## config.mk

```make
export PLATFORM = asap7
export DESIGN_NAME = pwm_deadtime_gate
export DESIGN_NICKNAME = d
export VERILOG_FILES = /design/src/rtl/pwm_dt_pkg.sv /design/src/rtl/pwm_dt_phase.sv /design/src/rtl/pwm_deadtime_gate.sv
export SDC_FILE = /design/constraint.sdc
export NUM_CORES = 1
export LEC_CHECK = 0
export ABC_AREA = 1
export BUFFER_PORTS_ARGS = -buffer_cell BUFx2_ASAP7_75t_R
export CAP_MARGIN = 20
export CORE_UTILIZATION = 61
export CORNER = BC
export CTS_CLUSTER_SIZE = 25
export DETAILED_ROUTE_END_ITERATION = 8
export GPL_TIMING_DRIVEN = 0
export PLACE_DENSITY = 0.83
export SLEW_MARGIN = 40
export SYNTH_ARGS = -nofsm -noshare
export SYNTH_HDL_FRONTEND = slang
export SYNTH_SLANG_ARGS = --single-unit
```

## constraint.sdc

```tcl
# times in ps, capacitances in fF
create_clock -name clk -period 207 [get_ports clk]
set_input_delay 10.35 -clock clk [delete_from_list [all_inputs] [get_ports clk]]
set_output_delay 10.35 -clock clk [all_outputs]
set_load 5 [all_outputs]
```

## src/rtl/pwm_dt_pkg.sv

```systemverilog
// Shared phase-state encoding and widths for the PWM dead-time gate.
// Glitch counter width is only used when PWM_DT_GLITCH_CNT_EN is defined.
package pwm_dt_pkg;

  typedef enum logic [2:0] {
    OFF      = 3'd0,
    LS_ON    = 3'd1,
    DT_TO_HS = 3'd2,
    HS_ON    = 3'd3,
    DT_TO_LS = 3'd4
  } phase_st_e;

  localparam int DT_W_DEF = 8;
  localparam int GLITCH_W = 16;

endpackage

```

## src/rtl/pwm_dt_phase.sv

```systemverilog
// One half-bridge: break-before-make FSM with a dead-time counter, registered gate outputs.
// With PWM_DT_GLITCH_CNT_EN defined, o_swallow pulses when a dead-time state falls back to its origin.
module pwm_dt_phase
  import pwm_dt_pkg::*;
#(
  parameter int DT_W = DT_W_DEF
) (
  input  logic            clk,
  input  logic            rst_n,
  input  logic            i_run,
  input  logic            i_pwm,
  input  logic [DT_W-1:0] i_dt,
`ifdef PWM_DT_GLITCH_CNT_EN
  output logic            o_swallow,
`endif
  output logic            o_hs,
  output logic            o_ls
);

  localparam logic [DT_W-1:0] CNT_ONE = {{(DT_W-1){1'b0}}, 1'b1};

  phase_st_e       r_st, w_st_nxt;
  logic [DT_W-1:0] r_cnt, w_cnt_nxt, w_load;
  logic            r_hs, r_ls;

  // A zero dead time still costs one cycle with both switches open.
  assign w_load = (i_dt == '0) ? CNT_ONE : i_dt;

  always_comb begin
    w_st_nxt  = r_st;
    w_cnt_nxt = r_cnt;
    if (!i_run) begin
      w_st_nxt  = OFF;
      w_cnt_nxt = '0;
    end else begin
      case (r_st)
        OFF: begin
          w_st_nxt  = i_pwm ? DT_TO_HS : DT_TO_LS;
          w_cnt_nxt = w_load;
        end
        LS_ON: if (i_pwm) begin
          w_st_nxt  = DT_TO_HS;
          w_cnt_nxt = w_load;
        end
        HS_ON: if (!i_pwm) begin
          w_st_nxt  = DT_TO_LS;
          w_cnt_nxt = w_load;
        end
        DT_TO_HS: begin
          if (!i_pwm) begin
            w_st_nxt  = LS_ON;
            w_cnt_nxt = '0;
          end else if (r_cnt == CNT_ONE) begin
            w_st_nxt  = HS_ON;
            w_cnt_nxt = '0;
          end else begin
            w_cnt_nxt = r_cnt - CNT_ONE;
          end
        end
        DT_TO_LS: begin
          if (i_pwm) begin
            w_st_nxt  = HS_ON;
            w_cnt_nxt = '0;
          end else if (r_cnt == CNT_ONE) begin
            w_st_nxt  = LS_ON;
            w_cnt_nxt = '0;
          end else begin
            w_cnt_nxt = r_cnt - CNT_ONE;
          end
        end
        default: begin
          w_st_nxt  = OFF;
          w_cnt_nxt = '0;
        end
      endcase
    end
  end

  // Gates decode from the next state so they change on the same edge as the FSM.
  always_ff @(posedge clk or negedge rst_n) begin
    if (!rst_n) begin
      r_st  <= OFF;
      r_cnt <= '0;
      r_hs  <= 1'b0;
      r_ls  <= 1'b0;
    end else begin
      r_st  <= w_st_nxt;
      r_cnt <= w_cnt_nxt;
      r_hs  <= (w_st_nxt == HS_ON);
      r_ls  <= (w_st_nxt == LS_ON);
    end
  end

  assign o_hs = r_hs;
  assign o_ls = r_ls;

`ifdef PWM_DT_GLITCH_CNT_EN
  assign o_swallow = i_run && (((r_st == DT_TO_HS) && !i_pwm) ||
                               ((r_st == DT_TO_LS) &&  i_pwm));
`endif

endmodule

```

## src/rtl/pwm_deadtime_gate.sv

```systemverilog
// Six-gate driver front end: per-phase dead time, synchronised sticky driver fault.
// PWM_DT_GLITCH_CNT_EN adds glitch_cnt/glitch_cnt_clr, a saturating swallowed-pulse counter.
module pwm_deadtime_gate
  import pwm_dt_pkg::*;
#(
  parameter int DT_W   = DT_W_DEF,
  parameter int NUM_PH = 3
) (
  input  logic                clk,
  input  logic                rst_n,
  input  logic                pwm_en,
  input  logic [NUM_PH-1:0]   pwm_in,
  input  logic [DT_W-1:0]     dt_cycles,
  input  logic                fault_n,
  input  logic                fault_clr,
`ifdef PWM_DT_GLITCH_CNT_EN
  input  logic                glitch_cnt_clr,
  output logic [GLITCH_W-1:0] glitch_cnt,
`endif
  output logic [NUM_PH-1:0]   gate_hs,
  output logic [NUM_PH-1:0]   gate_ls,
  output logic                fault_latched
);

  logic              r_fault_meta, r_fault_s, r_fault_lat;
  logic              w_run;
  logic [NUM_PH-1:0] w_hs, w_ls;
`ifdef PWM_DT_GLITCH_CNT_EN
  logic [NUM_PH-1:0] w_swallow;
`endif

  // Synchroniser presets to "no fault"; an active fault beats a same-cycle clear.
  always_ff @(posedge clk or negedge rst_n) begin
    if (!rst_n) begin
      r_fault_meta <= 1'b1;
      r_fault_s    <= 1'b1;
      r_fault_lat  <= 1'b0;
    end else begin
      r_fault_meta <= fault_n;
      r_fault_s    <= r_fault_meta;
      if (!r_fault_s)
        r_fault_lat <= 1'b1;
      else if (fault_clr)
        r_fault_lat <= 1'b0;
    end
  end

  assign w_run = pwm_en & ~r_fault_lat & r_fault_s;

  for (genvar i = 0; i < NUM_PH; i++) begin : g_ph
    pwm_dt_phase #(.DT_W(DT_W)) u_phase (
      .clk       (clk),
      .rst_n     (rst_n),
      .i_run     (w_run),
      .i_pwm     (pwm_in[i]),
      .i_dt      (dt_cycles),
`ifdef PWM_DT_GLITCH_CNT_EN
      .o_swallow (w_swallow[i]),
`endif
      .o_hs      (w_hs[i]),
      .o_ls      (w_ls[i])
    );
  end

  assign gate_hs       = w_hs;
  assign gate_ls       = w_ls;
  assign fault_latched = r_fault_lat;

`ifdef PWM_DT_GLITCH_CNT_EN
  logic [GLITCH_W-1:0] r_glitch_cnt;
  logic [GLITCH_W:0]   w_glitch_sum;

  always_comb begin
    w_glitch_sum = {1'b0, r_glitch_cnt};
    for (int i = 0; i < NUM_PH; i++)
      w_glitch_sum = w_glitch_sum + {{GLITCH_W{1'b0}}, w_swallow[i]};
  end

  always_ff @(posedge clk or negedge rst_n) begin
    if (!rst_n)
      r_glitch_cnt <= '0;
    else if (glitch_cnt_clr)
      r_glitch_cnt <= '0;
    else if (w_glitch_sum[GLITCH_W])
      r_glitch_cnt <= '1;
    else
      r_glitch_cnt <= w_glitch_sum[GLITCH_W-1:0];
  end

  assign glitch_cnt = r_glitch_cnt;
`endif

endmodule
```

## asap7_excerpts/config.mk

```make
# Some lines of asap7/config.mk
# The design's config.mk overrides what is set with ?=.
export DONT_USE_CELLS          = *x1p*_ASAP7* *xp*_ASAP7*
export DONT_USE_CELLS          += SDF* ICG*
export IO_PLACER_H             ?= M4
export IO_PLACER_V             ?= M5
export PLACE_DENSITY ?= 0.60
export MIN_ROUTING_LAYER       ?= M2
export MIN_CLK_ROUTING_LAYER   ?= M4
export MAX_ROUTING_LAYER       ?= M7
```

## asap7_excerpts/tech.lef

```lef
# Some lines of asap7/lef/asap7_tech_1x_201209.lef
LAYER M2
  TYPE ROUTING ;
  DIRECTION HORIZONTAL ;
  WIDTH 0.018 ;
  PITCH 0.045 0.036 ;
END M2
LAYER M3
  TYPE ROUTING ;
  DIRECTION VERTICAL ;
  PITCH 0.036 ;
  WIDTH 0.018 ;
END M3
LAYER M4
  TYPE ROUTING ;
  DIRECTION HORIZONTAL ;
  PITCH 0.048 ;
  WIDTH 0.024 ;
END M4
LAYER M5
  TYPE ROUTING ;
  DIRECTION VERTICAL ;
  PITCH 0.048 ;
  WIDTH 0.024 ;
END M5
LAYER M6
  TYPE ROUTING ;
  DIRECTION HORIZONTAL ;
  PITCH 0.064 ;
  WIDTH 0.032 ;
END M6
LAYER M7
  TYPE ROUTING ;
  DIRECTION VERTICAL ;
  PITCH 0.064 ;
  WIDTH 0.032 ;
  TYPE ROUTING ;
  DIRECTION VERTICAL ;
END M7
# Some lines of asap7/lef/asap7sc7p5t_28_R_1x_220121a.lef
SITE asap7sc7p5t
  CLASS CORE ;
  SIZE 0.054 BY 0.270 ;
END asap7sc7p5t
```

## asap7_excerpts/setRC.tcl

```tcl
# Some lines of asap7/setRC.tcl
# kohm/um and fF/um, for estimates until the routed wires are extracted.
set_layer_rc -layer M2 -resistance 4.62311E-02 -capacitance 1.84542E-01
set_layer_rc -layer M3 -resistance 3.63251E-02 -capacitance 1.53955E-01
set_layer_rc -layer M4 -resistance 2.03083E-02 -capacitance 1.89434E-01
set_layer_rc -layer M5 -resistance 1.93005E-02 -capacitance 1.71593E-01
set_layer_rc -layer M6 -resistance 1.18619E-02 -capacitance 1.76146E-01
set_layer_rc -layer M7 -resistance 1.25311E-02 -capacitance 1.47030E-01
set_wire_rc -signal -resistance 3.23151E-02 -capacitance 1.73323E-01
set_wire_rc -clock -resistance 5.13971E-02 -capacitance 1.44549E-01
```

## asap7_excerpts/cells.lib

```liberty
/* Parts of the Liberty data used for synthesis and timing (excerpt, values as in the source).
   Cells: for some kinds of gate, the type with the most instances after synthesis of run 1. It also
   covers part of the worst setup path after layout of run 1. Some of that path's arcs have their
   delay table, with only the index points near the path's slews and loads. Where several tables fit
   an arc's edges, the slowest sets its delay; tables that set no delay on this path are left out.
   Further tables are examples, with their first few index points only. Units and nominal
   conditions, the same in each file, are given once. Other cells, attributes and tables are
   omitted. */
/* asap7/lib/NLDM/asap7sc7p5t_INVBUF_RVT_FF_nldm_220122.lib.gz */
library (asap7sc7p5t_INVBUF_RVT_FF_nldm_211120) {
  delay_model : table_lookup;
  capacitive_load_unit (1,ff);
  leakage_power_unit : "1pW";
  time_unit : "1ps";
  voltage_unit : "1V";
  nom_temperature : 0;
  nom_voltage : 0.77;
  operating_conditions (PVT_0P77V_0C) {
    process : 1;
    temperature : 0;
    voltage : 0.77;
  }
  lu_table_template (delay_template_7x7_x1) {
    variable_1 : input_net_transition;
    variable_2 : total_output_net_capacitance;
  }
  cell (INVx1_ASAP7_75t_R) {
    area : 0.04374;
    leakage_power () {
      value : 32.6162;
    }
    pin (Y) {
      direction : output;
      function : "!A";
      timing () {
        related_pin : "A";
        timing_sense : negative_unate;
        timing_type : combinational;
        cell_fall (delay_template_7x7_x1) {
          index_1 ("20, 40, 80");
          index_2 ("1.44, 2.88, 5.76");
          values ( \
            "10.1602, 14.3589, 21.2492", \
            "13.0167, 18.6943, 27.2499", \
            "16.525, 24.021, 35.6269" \
          );
        }
      }
    }
    pin (A) {
      direction : input;
      capacitance : 0.683716;
    }
  }
}
/* asap7/lib/NLDM/asap7sc7p5t_OA_RVT_FF_nldm_211120.lib.gz */
library (asap7sc7p5t_OA_RVT_FF_nldm_211120) {
  lu_table_template (delay_template_7x7_x1) {
    variable_1 : input_net_transition;
    variable_2 : total_output_net_capacitance;
  }
  cell (OAI21x1_ASAP7_75t_R) {
    area : 0.11664;
    pin (Y) {
      direction : output;
      function : "(!A1 * !A2) + (!B)";
      timing () {
        related_pin : "B";
        timing_sense : negative_unate;
        timing_type : combinational;
        when : "(!A1 * A2)";
        cell_rise (delay_template_7x7_x1) {
          index_1 ("10, 20");
          index_2 ("0.72, 1.44");
          values ( \
            "5.77036, 7.0775", \
            "7.50921, 9.28714" \
          );
        }
      }
    }
    pin (A1) {
      direction : input;
      capacitance : 1.23921;
    }
    pin (A2) {
      direction : input;
      capacitance : 1.07892;
    }
    pin (B) {
      direction : input;
      capacitance : 1.37889;
    }
  }
}
/* asap7/lib/NLDM/asap7sc7p5t_SIMPLE_RVT_FF_nldm_211120.lib.gz */
library (asap7sc7p5t_SIMPLE_RVT_FF_nldm_250407) {
  lu_table_template (delay_template_7x7) {
    variable_1 : input_net_transition;
    variable_2 : total_output_net_capacitance;
  }
  power_lut_template (power_template_7x7) {
    variable_1 : input_transition_time;
    variable_2 : total_output_net_capacitance;
  }
  cell (NAND2x1_ASAP7_75t_R) {
    area : 0.08748;
    cell_leakage_power : 73.0228;
    leakage_power () {
      value : 73.0228;
    }
    pin (Y) {
      direction : output;
      function : "(!A) + (!B)";
      timing () {
        related_pin : "B";
        timing_sense : negative_unate;
        timing_type : combinational;
        cell_fall (delay_template_7x7) {
          index_1 ("10, 20, 40");
          index_2 ("0.72, 1.44, 2.88");
          values ( \
            "6.2146, 8.04685, 11.0664", \
            "7.52647, 9.95867, 13.8238", \
            "9.01385, 12.2779, 17.3905" \
          );
        }
      }
      internal_power () {
        related_pin : "B";
        rise_power (power_template_7x7) {
          index_1 ("5, 10");
          index_2 ("0.72, 1.44");
          values ( \
            "0.258992, 0.283162", \
            "0.236216, 0.257186" \
          );
        }
      }
    }
    pin (A) {
      direction : input;
      capacitance : 1.07898;
    }
    pin (B) {
      direction : input;
      capacitance : 1.08055;
    }
  }
  cell (NOR2x1_ASAP7_75t_R) {
    area : 0.08748;
    cell_leakage_power : 45.8729;
    leakage_power () {
      value : 45.8729;
    }
    pin (Y) {
      direction : output;
      function : "(!A * !B)";
    }
    pin (A) {
      direction : input;
      capacitance : 1.08944;
    }
    pin (B) {
      direction : input;
      capacitance : 1.10419;
    }
  }
  cell (NOR2x2_ASAP7_75t_R) {
    area : 0.1458;
    pin (Y) {
      direction : output;
      function : "(!A * !B)";
      timing () {
        related_pin : "B";
        timing_sense : negative_unate;
        timing_type : combinational;
        cell_rise (delay_template_7x7) {
          index_1 ("10, 20, 40");
          index_2 ("5.76, 11.52, 23.04");
          values ( \
            "13.4041, 20.9057, 35.7729", \
            "16.54, 24.08, 38.9748", \
            "21.14, 30.3126, 45.4381" \
          );
        }
      }
    }
    pin (A) {
      direction : input;
      capacitance : 2.10831;
    }
    pin (B) {
      direction : input;
      capacitance : 2.22658;
    }
  }
  cell (OR4x2_ASAP7_75t_R) {
    area : 0.11664;
    pin (Y) {
      direction : output;
      function : "(A) + (B) + (C) + (D)";
      timing () {
        related_pin : "B";
        timing_sense : positive_unate;
        timing_type : combinational;
        cell_fall (delay_template_7x7) {
          index_1 ("20, 40, 80");
          index_2 ("5.76, 11.52");
          values ( \
            "41.4584, 50.0531", \
            "45.8911, 54.5205", \
            "53.2879, 62.0729" \
          );
        }
      }
    }
    pin (A) {
      direction : input;
      capacitance : 0.656953;
    }
    pin (B) {
      direction : input;
      capacitance : 0.61397;
    }
    pin (C) {
      direction : input;
      capacitance : 0.611683;
    }
    pin (D) {
      direction : input;
      capacitance : 0.629715;
    }
  }
}
/* asap7/lib/NLDM/asap7sc7p5t_SEQ_RVT_FF_nldm_220123.lib */
library (asap7sc7p5t_SEQ_RVT_FF_nldm_220123) {
  lu_table_template (delay_template_7x7) {
    variable_1 : input_net_transition;
    variable_2 : total_output_net_capacitance;
  }
  power_lut_template (passive_power_template_7x1) {
    variable_1 : input_transition_time;
  }
  cell (DFFASRHQNx1_ASAP7_75t_R) {
    area : 0.37908;
    leakage_power () {
      value : 190.671;
    }
    pin (QN) {
      direction : output;
      function : "IQN";
      timing () {
        related_pin : "CLK";
        timing_sense : non_unate;
        timing_type : rising_edge;
        cell_rise (delay_template_7x7) {
          index_1 ("20, 40");
          index_2 ("2.88, 5.76, 11.52");
          values ( \
            "50.5411, 60.2201, 76.7139", \
            "54.4694, 64.1477, 80.6348" \
          );
        }
      }
    }
    pin (CLK) {
      direction : input;
      capacitance : 0.503152;
      internal_power () {
        when : "(!D * !RESETN * !SETN * !QN)";
        rise_power (passive_power_template_7x1) {
          index_1 ("5, 10");
          values ( \
            "0.3345, 0.32966" \
          );
        }
      }
    }
    pin (D) {
      direction : input;
      capacitance : 0.623429;
    }
    pin (RESETN) {
      direction : input;
      capacitance : 0.802909;
    }
    pin (SETN) {
      direction : input;
      capacitance : 1.16446;
    }
    ff (IQN,IQNN) {
      clear : "!SETN";
      clocked_on : "CLK";
      next_state : "!D";
      preset : "!RESETN";
    }
  }
}
```

# ---- The excerpt's cells in the synthesized netlist of run 1
# cell count area_um2
set synth_cells_by_type {}
lappend synth_cells_by_type {INVx1 51 2.231}
lappend synth_cells_by_type {DFFASRHQNx1 42 15.921}
lappend synth_cells_by_type {NAND2x1 41 3.587}
lappend synth_cells_by_type {NOR2x1 41 3.587}
lappend synth_cells_by_type {OAI21x1 31 3.616}
lappend synth_cells_by_type {NOR2x2 9 1.312}
lappend synth_cells_by_type {OR4x2 2 0.233}
lappend synth_cells_by_type {{other types (23)} 142 16.577}
lappend synth_cells_by_type {{all cells} 359 47.064}

# ---- Worst setup path after layout of run 1, arc by arc
# With extracted wires. A load is pins plus wire; the timer also models wire resistance, so a delay can differ from the table's value at that load.
dict set report layout_path_start {
  kind {register to register}
  launch_clock_arrival_ps 41.4
}
# cell pins edges input_wire_delay_ps in_slew_ps load_cap_fF arc_delay_ps out_arrival_ps
set layout_path_arcs {}
lappend layout_path_arcs {DFFASRHQNx1 {CLK -> QN} {rise -> rise} 0.0 31.8 5.63 61.7 103.1}
lappend layout_path_arcs {INVx1 {A -> Y} {rise -> fall} 0.7 44.2 3.66 21.5 125.4}
lappend layout_path_arcs {OR4x2 {B -> Y} {fall -> fall} 0.2 28.3 6.41 43.9 169.5}
lappend layout_path_arcs {NOR2x2 {B -> Y} {fall -> rise} 1.0 26.3 10.24 23.5 194.0}
lappend layout_path_arcs {NAND2x1 {B -> Y} {rise -> fall} 1.8 38.5 1.63 12.7 208.5}
lappend layout_path_arcs {OAI21x1 {B -> Y} {fall -> rise} 0.2 16.9 0.77 7.1 215.7}
dict set report layout_capture {
  arrival_ps 215.8
  required_ps 233.8
  slack_ps 18.0
}

==> results of run 1 <==
-- worst max-delay path, delay by kind of cell, from the launching register on --
| family | cells | cell delay [ps] |
|---|---|---|
| compound gates | 1 | 7 |
| simple gates | 3 | 80 |
| buf+inv | 1 | 22 |
| flops | 1 | 62 |
-- worst max path at each step --
stage | from | endpoint | slack [ps] | cells past startpoint
2_1_floorplan | g_ph[0].u_phase.r_st[2] | g_ph[0].u_phase.r_cnt[0] | 39 | 5
3_3_place_gp | g_ph[0].u_phase.r_st[2] | g_ph[0].u_phase.r_cnt[5] | 30 | 5
3_5_place_dp | g_ph[0].u_phase.r_st[2] | g_ph[0].u_phase.r_cnt[6] | 28 | 5
4_1_cts | g_ph[0].u_phase.r_st[2] | g_ph[0].u_phase.r_cnt[6] | 22 | 5
5_1_grt | g_ph[0].u_phase.r_st[2] | g_ph[0].u_phase.r_cnt[6] | 14 | 5
6_report | g_ph[0].u_phase.r_st[2] | g_ph[0].u_phase.r_cnt[6] | 18 | 5
-- kinds of logic after synthesis --
logic type                synth area share (%)
and+or+nand+nor                           30.2
xor gates and xnor gates                  5.45
DFF                                       33.8
buffers and inverters                     8.27
other                                   0.0929
AOI/OAI and AO/OA                         22.1
-- layout by cell type, fill, tap and decap left out, drive strengths merged, types with 6 or more instances in the layout --
| cell type | Yosys | layout |
|---|---|---|
| NAND3 | 7 | 7 |
| OA21 | 14 | 14 |
| NAND2 | 53 | 53 |
| INV | 63 | 65 |
| NOR2 | 50 | 50 |
| BUF | 10 | 49 |
| AO21 | 7 | 7 |
| OAI21 | 31 | 31 |
| AOI21 | 36 | 36 |
| TIEHI | 1 | 42 |
| DFFASRHQN | 42 | 42 |
| XOR2 | 13 | 13 |
| NOR3 | 6 | 6 |
-- metal layers --
| layer | share of wire (%) | up-vias |
|---|---|---|
| M1 | - | 1247 |
| M2 | 35 | 1686 |
| M3 | 55 | 130 |
| M4 | 6.6 | 22 |
| M5 | 2.9 | 0 |
| M6 | 0 | 0 |
| M7 | 0 | - |
-- flip-flops by register name (all words and copies together), names as in the netlist --
register / count
fault_latched: 1
g_ph.u_phase.o_hs: 3
g_ph.u_phase.o_ls: 3
g_ph.u_phase.r_cnt: 24
g_ph.u_phase.r_st: 9
r_fault_meta: 1
r_fault_s: 1
-- power groups by stage --
stage / Clock (W) / Sequential (W) / Combinational (W)
3_5_place_dp: 0 / 0.000200 / 0.000146
6_report: 0.000182 / 0.000194 / 0.000150
2_1_floorplan: 0 / 0.000199 / 0.000122
3_3_place_gp: 0 / 0.000200 / 0.000144
4_1_cts: 0.000185 / 0.000194 / 0.000150
5_1_grt: 0.000192 / 0.000194 / 0.000158
-- final cells by class --
type | count | area, um^2 | share of cell area, %
Multi-Input combinational cell | 243 | 27.2 | 50.5
Buffer | 10 | 0.948 | 1.76
Clock buffer | 6 | 0.598 | 1.11
Timing Repair Buffer | 33 | 2.41 | 4.46
Sequential cell | 42 | 15.9 | 29.5
Tie cell | 42 | 1.84 | 3.41
Inverter | 63 | 2.95 | 5.46
Clock inverter | 2 | 0.175 | 0.325
Tap cell | 64 | 1.87 | 3.46
-- per-stage QoR --
step           worst slack [ps]  power (W)
2_1_floorplan              39.1   0.000321
3_3_place_gp               29.7   0.000343
3_5_place_dp               28.4   0.000345
4_1_cts                    22.3   0.000529
5_1_grt                    13.9   0.000544
6_report                   18.0   0.000527
-- repair_timing --
action | 4_1_cts | 5_1_grt
hold endpoints to repair | 48 | 0
hold buffers | 11 | 0
setup buffers | 0 | 0
resized for setup | 0 | 0
==> out/metrics.csv, run 1 <==
stage,metric,value,unit
status,status,"finished, final reports clean",
grt,top_usage_layer,M3,
yosys,syn-mean-instance-area,0.131,um^2
yosys,synth.most_common_cell,INVx1,
clocking,h-tree-depth,2,
power_and_ir_drop,p_sw,0.000209,W
floorplan,initial_utilization,62.3,%
grt,grt_pass1_wl,1290,um
floorplan,num_rows,32,
finish,nNetsFinal,456,
power_and_ir_drop,vdd_drop_max,4150,uV
yosys,synth.cells.most_frequent,"INVx1, DFFASRHQNx1, NAND2x1, NOR2x1, AOI21x1",
worst_setup_path,r2r_cells,5,
min_path,worstHoldStart,pwm_in[0],
grt,grt-ovfl-total,0,
drt,dr_wl_m4,49,um
power_and_ir_drop,powerDensity,9770,mW/mm^2
grt,track_usage,8.54,%
finish,final_area,53.9,um^2
worst_setup_path,critPathCaptureType,register,
grt,grtUsagem2,18.3,%
drt,final_antenna_net_count,0,
clocking,cts_root_buffer,BUFx2,
yosys,ys.flop_type,DFFASRHQNx1,
timing,fin_crit_sh,91.3,%
min_path,hold_end,g_ph[0].u_phase.r_st[1],
timing,rsz0062_at_grt,false,
power_and_ir_drop,p_int,0.000318,W
floorplan,die_y,10.8,um
yosys,yosysTopAreaCellShare,33.8,%
worst_setup_path,path_cells,"INVx1, OR4x2, NOR2x2, NAND2x1, OAI21x1",
job,cap_violations,0,
placed_design,dp.cells,486,
clocking,numCtsBuffers,5,
placed_design,place_area,52.3,um^2
drt,wl_m2,264,um
worst_setup_path,critPathArrivalTime,216,ps
power_and_ir_drop,switching_share,39.7,%
clocking,cts_sinks,42,
min_path,hp-class,input pin to register,
grt,grt_max_degree,43,
min_path,hold_path_depth,3,
yosys,netlist_instances,359,
worst_setup_path,crit_required,234,ps
finish,antenna-diode-count,0,
worst_setup_path,startpoint_type,register,
yosys,seq_area_frac_synth,33.8,%
timing,hold_viol,0,
finish,fin_util,71.3,%
grt,grt_pass1_vias,2999,
worst_setup_path,worst-path-max-fanout,8,
drt,route.m3.wl,412,um
drt,drc,0,
timing,fin_crit,189,ps
worst_setup_path,r2r_end,g_ph[0].u_phase.r_cnt[6],
finish,syn_to_final_growth,14.5,%
worst_setup_path,r2r-start,g_ph[0].u_phase.r_st[2],
worst_setup_path,r2r_setup_slack,18,ps
timing,tightest_slew,141,ps
timing,max-slew-margin-rel,56.1,%
worst_setup_path,path_class,register to register,
yosys,ys_ff_latch,42,
yosys,ys_top_cells_by_area,"DFFASRHQNx1, AOI21x1, OAI21x1, NAND2x1, NOR2x1",
clocking,ctsLongestPathBuffers,2,
timing,fmax,5290,MHz
timing,maxSlewViolCount,0,
clocking,cts_tree,done,
worst_setup_path,crit_slowest_cell,DFFASRHQNx1,
finish,layout-drive-gt1-share,29.5,%
yosys,synth_area,47.1,um^2
yosys,yosysTopAreaCell,DFFASRHQNx1,
drt,firstDrtPassIters,3,
floorplan,dieArea,116,um^2
yosys,synth_cell_types,30,
timing,finalSetupTns,0,ps
clocking,clk_latency,42,ps
power_and_ir_drop,comb_power_share,28.6,%
timing,setup_viol,0,
placed_design,gp_congestion,0.537,
drt,first_iter_violations,42,
placed_design,hpwl,583,um
grt,grt_util_m3,19.1,%
grt,grt.m4_usage,1.75,%
drt,wire_per_inst,1.48,um
power_and_ir_drop,p_leak,28.3,nW
floorplan,core,75.6,um^2
yosys,yosysWarnings,1,
drt,vias,3085,
clocking,path_clk_slew,32,ps
timing,holdWs,0.451,ps
power_and_ir_drop,p_seq_share,36.8,%
floorplan,io_pins,23,
drt,vias_per_cell,6.11,
finish,instances_no_fill,505,
timing,worst_clock_skew,6.13,ps
yosys,async_flop_share,100,%
worst_setup_path,cpPeakStageDelay,62,ps
placed_design,portBuffers,22,
power_and_ir_drop,pwr-share-clk,34.7,%
floorplan,dieWidth,10.8,um
drt,routed_wl,748,um
finish,fillers,410,
(Power assumes the default switching activity.)
==> run 2, diff against run 1 <==
--- a/config.mk
+++ b/config.mk
@@ -8,12 +8,12 @@
 export ABC_AREA = 1
 export BUFFER_PORTS_ARGS = -buffer_cell BUFx2_ASAP7_75t_R
 export CAP_MARGIN = 20
-export CORE_UTILIZATION = 61
+export CORE_UTILIZATION = 50
 export CORNER = BC
 export CTS_CLUSTER_SIZE = 25
 export DETAILED_ROUTE_END_ITERATION = 8
 export GPL_TIMING_DRIVEN = 0
-export PLACE_DENSITY = 0.83
+export PLACE_DENSITY = 0.71
 export SLEW_MARGIN = 40
 export SYNTH_ARGS = -nofsm -noshare
 export SYNTH_HDL_FRONTEND = slang
==> run 2 against run 1 <==
  * Utilization is 12 points lower
  * Worst hold slack worse by 0.058 ps
  * Final area grew 0.16%
  * Global-route usage fell by 1.5 points
  * First-iteration DRC count is 4.8% lower
  * Via count decreased by 0.42%
  * Sequential share of layout area barely moved
  * Clock skew shrank 1.7 ps
  * Non-clock buffer count grew 1
  * Total power is 5.4% lower
  * Sequential power barely moved
==> out/metrics.csv, run 2 (same netlist as run 1, synthesis figures left out) <==
stage,metric,value,unit,change
drt,vias_per_cell,6.00,,was 6.11
timing,holdWs,0.394,ps,was 0.451 ps
finish,largest_reg_flops,24,,unchanged
finish,mostFrequentLayoutCells,"INVx1, BUFx2, DFFASRHQNx1, TIEHIx1",,unchanged
clocking,postCtsSetupRepairBufs,0,,unchanged
clocking,cts_root_buffer,BUFx2,,unchanged
drt,firstDrtPassIters,2,,was 3
worst_setup_path,worst-path-max-fanout,8,,unchanged
finish,largest_register,g_ph.u_phase.r_cnt,,unchanged
worst_setup_path,crit_required,234,ps,about the same
finish,syn_to_final_growth,14.7,%,was 14.5%
clocking,ctsLongestPathBuffers,2,,unchanged
min_path,hp-class,input pin to register,,unchanged
finish,layout-drive-gt1-share,29.6,%,was 29.5%
grt,grt-ovfl-total,0,,unchanged
power_and_ir_drop,powerDensity,9230,mW/mm^2,was 9770 mW/mm^2
grt,grt_pass1_vias,2910,,was 2999
placed_design,portBuffers,22,,unchanged
drt,wire_per_inst,1.44,um,was 1.48 um
timing,rsz0062_at_grt,false,,unchanged
status,status,"finished, final reports clean",,unchanged
finish,reg_top3,"g_ph.u_phase.r_cnt (24), g_ph.u_phase.r_st (9)",,unchanged
timing,max-slew-margin-rel,56.6,%,was 56.1%
grt,grt_max_degree,43,,unchanged
worst_setup_path,path_class,register to register,,unchanged
floorplan,die_y,11.7,um,was 10.8 um
finish,antenna-diode-count,0,,unchanged
power_and_ir_drop,comb_power_share,30.2,%,was 28.6%
floorplan,dieWidth,11.7,um,was 10.8 um
drt,first_iter_violations,40,,was 42
finish,mostFrequentLayoutCell,INVx1,,unchanged
timing,fin_crit_sh,89.9,%,was 91.3%
timing,setup_viol,0,,unchanged
floorplan,core,91.3,um^2,was 75.6 um^2
floorplan,io_pins,23,,unchanged
clocking,clk_latency,42,ps,about the same
timing,worst_clock_skew,4.39,ps,was 6.13 ps
worst_setup_path,critPathCaptureType,register,,unchanged
drt,final_antenna_net_count,0,,unchanged
clocking,h-tree-depth,2,,unchanged
worst_setup_path,startpoint_type,register,,unchanged
timing,fin_crit,186,ps,was 189 ps
placed_design,hpwl,576,um,was 583 um
power_and_ir_drop,vdd_drop_max,2870,uV,was 4150 uV
clocking,cts-resized-gates,0,,unchanged
timing,maxSlewViolCount,0,,unchanged
floorplan,dieArea,137,um^2,was 116 um^2
timing,hold_viol,0,,unchanged
grt,track_usage,7.08,%,was 8.54%
drt,routed_wl,738,um,was 748 um
clocking,numCtsBuffers,5,,unchanged
floorplan,num_rows,35,,was 32
drt,drc,0,,unchanged
worst_setup_path,critPathArrivalTime,213,ps,was 216 ps
timing,finalSetupTns,0,ps,unchanged
grt,grt_pass1_wl,1280,um,was 1290 um
power_and_ir_drop,p_int,0.000288,W,was 0.000318 W
timing,tightest_slew,139,ps,was 141 ps
finish,seq_area,15.9,um^2,unchanged
drt,vias,3072,,was 3085
power_and_ir_drop,pwr-share-clk,30.9,%,was 34.7%
finish,multi_input_area,27.2,um^2,unchanged
floorplan,initial_utilization,51.5,%,was 62.3%
job,cap_violations,0,,unchanged
clocking,path_clk_slew,31,ps,was 32 ps
power_and_ir_drop,switching_share,42.3,%,was 39.7%
finish,fillers,494,,was 410
power_and_ir_drop,p_sw,0.000211,W,was 0.000209 W
power_and_ir_drop,p_leak,28.2,nW,was 28.3 nW
worst_setup_path,r2r_setup_slack,21,ps,was 18 ps
clocking,cts_sinks,42,,unchanged
power_and_ir_drop,p_seq_share,38.9,%,was 36.8%
clocking,cts_tree,done,,unchanged
placed_design,gp_congestion,0.554,,was 0.537
finish,nNetsFinal,457,,was 456
timing,fmax,5380,MHz,was 5290 MHz
run 2: cell types whose count changed in the layout (fill, tap and decap cells not counted):
cell and change:
INVx5 -1, INVx4 +2, BUFx2 +1, BUFx12 -1
run 2: layout make-up:
class / count / area share [%]
Clock inverter: 3 / 0.459
Clock buffer: 5 / 0.675
Inverter: 63 / 5.46
Multi-Input combinational cell: 243 / 50.4
Tap cell: 70 / 3.78
Tie cell: 42 / 3.40
Timing Repair Buffer: 34 / 4.59
Buffer: 10 / 1.76
Sequential cell: 42 / 29.5
run 2: power groups by stage:
| stage | Clock (W) | Combinational [W] | Sequential (W) |
|---|---|---|---|
| after floorplan | 0 | 0.000122 | 0.000199 |
| after global placement | 0 | 0.000145 | 0.000200 |
| after detailed placement | 0 | 0.000145 | 0.000200 |
| after CTS | 0.000157 | 0.000151 | 0.000194 |
| after global routing | 0.000165 | 0.000158 | 0.000194 |
| final | 0.000154 | 0.000150 | 0.000194 |
run 2: timing repair:
action | CTS | global route
endpoints found under the setup margin | 0 | 0
hold buffers | 12 | 0
endpoints found under the hold margin | 49 | 0
run 2: worst max-delay path, stage by stage, from the launching register on:
cell         delay, ps
DFFASRHQNx1         62
INVx1               21
OR4x2               44
NOR2x2              23
NAND2x1             12
OAI21x1              7
run 2: per-layer routing:
metal,vias to the layer above,GRT usage (%),share of wire (%),wire (um)
M1,1249,-,-,-
M2,1690,16.1,39,286
M3,114,14.8,54,397
M4,19,1.70,5.0,37
M5,0,1.77,2.3,17
M6,0,0,0,0
M7,-,0,0,0
run 2: worst paths after layout:
path,startpoint,end,depth (start not counted)
min reg2reg,r_fault_meta,r_fault_s,1
max,g_ph[0].u_phase.r_st[2],g_ph[0].u_phase.r_cnt[3],5
max in group asynchronous,rst_n,r_fault_meta,2
min in group asynchronous,rst_n,g_ph[1].u_phase.r_cnt[7],2
max reg2reg,g_ph[0].u_phase.r_st[2],g_ph[0].u_phase.r_cnt[3],5
min,pwm_in[0],g_ph[0].u_phase.r_st[1],3
run 2: per-stage QoR:
step / utilization [%] / area, um^2 / setup WS, ps / cells / total power [W]
detailed placement: 57.5 / 52.5 / 29.0 / 492 / 0.000345
floorplan: - / 48.9 / 39.1 / 400 / 0.000321
CTS: 59.1 / 54.0 / 23.8 / 512 / 0.000502
global route: 59.1 / 54.0 / 16.3 / 512 / 0.000517
global placement: 57.5 / 52.5 / 29.3 / 492 / 0.000344
finish: 59.1 / 54.0 / 21.0 / 512 / 0.000498
==> run 3, diff against run 2 <==
--- a/config.mk
+++ b/config.mk
@@ -8,8 +8,10 @@
 export ABC_AREA = 1
 export BUFFER_PORTS_ARGS = -buffer_cell BUFx2_ASAP7_75t_R
 export CAP_MARGIN = 20
+export CORE_ASPECT_RATIO = 0.9
 export CORE_UTILIZATION = 50
 export CORNER = BC
+export CTS_BUF_LIST = BUFx16f_ASAP7_75t_R
 export CTS_CLUSTER_SIZE = 25
 export DETAILED_ROUTE_END_ITERATION = 8
 export GPL_TIMING_DRIVEN = 0
==> run 3 against run 2 <==
  * Worst setup slack improved by 3.5 ps
  * Maximum frequency rose by 1.9%
  * Register-to-register slack improved by 4 ps
  * Combinational power barely moved
  * Die area barely moved
  * Critical path depth did not move
  * Clock power rose by 130%
  * Non-clock buffer count fell by 6
  * Final cell count fell by 2.0%
  * Flip-flop and latch count did not move
  * Sequential share of layout area fell by 0.35 points
  * Critical path type unchanged
  * Critical endpoint is now g_ph[0].u_phase.r_cnt[5]
  * Largest cell class unchanged
==> out/metrics.csv, run 3 (same netlist as run 1, synthesis figures left out) <==
stage,metric,value,unit,change
finish,antenna-diode-count,0,,unchanged
floorplan,core,90.5,um^2,was 91.3 um^2
drt,firstDrtPassIters,2,,unchanged
status,status,"finished, final reports clean",,unchanged
worst_setup_path,worst-path-max-fanout,8,,unchanged
worst_setup_path,startpoint_type,register,,unchanged
clocking,cts_tree,done,,unchanged
grt,grt_max_degree,43,,unchanged
clocking,numCtsBuffers,5,,unchanged
placed_design,gp_congestion,0.568,,was 0.554
finish,final_area,54.6,um^2,was 54.0 um^2
power_and_ir_drop,powerDensity,12800,mW/mm^2,was 9230 mW/mm^2
worst_setup_path,path_delay_family,simple AND/OR/NAND/NOR gates,,unchanged
finish,reg_top3,"g_ph.u_phase.r_cnt (24), g_ph.u_phase.r_st (9)",,unchanged
timing,rsz0062_at_grt,false,,unchanged
worst_setup_path,crit_required,223,ps,was 234 ps
finish,instances_no_fill,502,,was 512
grt,grt_pass1_wl,1270,um,was 1280 um
finish,fillers,500,,was 494
power_and_ir_drop,p_leak,29.3,nW,was 28.2 nW
power_and_ir_drop,pwr-share-clk,50.8,%,was 30.9%
worst_setup_path,critPathArrivalTime,199,ps,was 213 ps
clocking,ctsLongestPathBuffers,2,,unchanged
drt,drc,0,,unchanged
worst_setup_path,critPathCaptureType,register,,unchanged
grt,track_usage,7.08,%,about the same
drt,routed_wl,747,um,was 738 um
finish,fin_util,60.4,%,was 59.1%
worst_setup_path,r2r_cells,5,,unchanged
timing,setup_viol,0,,unchanged
clocking,clk_latency,33,ps,was 42 ps
worst_setup_path,timing.critical_path.buf_inv,1,,unchanged
drt,wire_per_inst,1.49,um,was 1.44 um
drt,vias,3080,,was 3072
finish,mostFrequentLayoutCell,INVx1,,unchanged
job,cap_violations,0,,unchanged
grt,grt_pass1_vias,2878,,was 2910
placed_design,hpwl,579,um,was 576 um
placed_design,dp.cells,488,,was 492
clocking,cts_sinks,42,,unchanged
timing,hold_viol,0,,unchanged
timing,finalSetupTns,0,ps,unchanged
min_path,hp-class,input pin to async pin,,was input pin to register
floorplan,die_y,11.2,um,was 11.7 um
worst_setup_path,path_class,register to register,,unchanged
worst_setup_path,crit_slowest_cell,DFFASRHQNx1,,unchanged
power_and_ir_drop,switching_share,32.7,%,was 42.3%
grt,grt-ovfl-total,0,,unchanged
timing,holdWs,4.19,ps,was 0.394 ps
power_and_ir_drop,p_seq_share,28.0,%,was 38.9%
finish,syn_to_final_growth,16.1,%,was 14.7%
timing,tightest_slew,141,ps,was 139 ps
drt,first_iter_violations,27,,was 40
worst_setup_path,cpPeakStageDelay,56,ps,was 62 ps
clocking,h-tree-depth,2,,unchanged
finish,largest_register,g_ph.u_phase.r_cnt,,unchanged
power_and_ir_drop,vdd_drop_max,9490,uV,was 2870 uV
clocking,path_clk_slew,10,ps,was 31 ps
floorplan,num_rows,33,,was 35
power_and_ir_drop,p_sw,0.000228,W,was 0.000211 W
power_and_ir_drop,comb_power_share,21.1,%,was 30.2%
finish,nNetsFinal,451,,was 457
floorplan,initial_utilization,52.0,%,was 51.5%
power_and_ir_drop,p_int,0.000471,W,was 0.000288 W
floorplan,dieArea,137,um^2,about the same
clocking,postCtsSetupRepairBufs,0,,unchanged
drt,vias_per_cell,6.14,,was 6.00
clocking,cts_root_buffer,BUFx16f,,was BUFx2
drt,final_antenna_net_count,0,,unchanged
timing,fin_crit,183,ps,was 186 ps
timing,worst_clock_skew,3.00,ps,was 4.39 ps
floorplan,io_pins,23,,unchanged
finish,largest_reg_flops,24,,unchanged
timing,fmax,5480,MHz,was 5380 MHz
worst_setup_path,worst-path-stages,5,,unchanged
worst_setup_path,path_cells,"INVx1, OR4x2, NOR2x2, NAND2x1, OAI21x1",,unchanged
placed_design,place_area,52.4,um^2,was 52.5 um^2
placed_design,portBuffers,22,,unchanged
timing,max-slew-margin-rel,55.9,%,was 56.6%
floorplan,dieWidth,12.2,um,was 11.7 um
finish,layout-drive-gt1-share,28.7,%,was 29.6%
finish,mostFrequentLayoutCells,"INVx1, DFFASRHQNx1, TIEHIx1",,"was INVx1, BUFx2, DFFASRHQNx1, TIEHIx1"
timing,fin_crit_sh,88.2,%,was 89.9%
timing,maxSlewViolCount,0,,unchanged
-- run 3: power groups by stage --
stage | Sequential, W | Clock, W | Combinational, W
after global placement | 0.000200 | 0 | 0.000144
after floorplan | 0.000199 | 0 | 0.000122
after CTS | 0.000196 | 0.000360 | 0.000148
after global routing | 0.000197 | 0.000369 | 0.000155
final | 0.000196 | 0.000356 | 0.000148
after detailed placement | 0.000200 | 0 | 0.000145
-- run 3: final cells by class --
cell class / count / area, um^2 / area share, %
Clock inverter: 3 / 0.204 / 0.374
Sequential cell: 42 / 15.9 / 29.1
Timing Repair Buffer: 28 / 2.04 / 3.74
Buffer: 10 / 0.948 / 1.73
Tap cell: 66 / 1.92 / 3.52
Clock buffer: 5 / 1.60 / 2.94
Inverter: 63 / 2.95 / 5.39
Tie cell: 42 / 1.84 / 3.36
Multi-Input combinational cell: 243 / 27.2 / 49.8
-- run 3: worst paths after layout --
kind,startpoint,end,slack [ps]
max in group asynchronous,rst_n,r_fault_s,149
hold reg to reg,r_fault_meta,r_fault_s,31
setup reg to reg,g_ph[0].u_phase.r_st[2],g_ph[0].u_phase.r_cnt[5],24
min in group clk,fault_clr,fault_latched,6
setup / recovery,g_ph[0].u_phase.r_st[2],g_ph[0].u_phase.r_cnt[5],24
hold / removal,rst_n,g_ph[1].u_phase.r_cnt[6],4
-- run 3: metrics by stage --
step | setup WS [ps] | total power (W)
after floorplan | 39.1 | 0.000321
after global placement | 30.5 | 0.000344
after detailed placement | 28.8 | 0.000345
after CTS | 26.3 | 0.000704
after global routing | 19.5 | 0.000720
final | 24.5 | 0.000700
-- run 3: what timing repair did --
item | CTS | global route
hold endpoints to repair | 3 | 0
gates resized for setup | 0 | 0
hold buffers | 6 | 0
-- run 3: metal layers --
metal	up-vias	track usage (%)	routed length [um]
M1	1237	-	-
M2	1735	16.3	306
M3	86	14.4	382
M4	22	1.66	37
M5	0	1.97	21
M6	0	0	0
M7	-	0	0
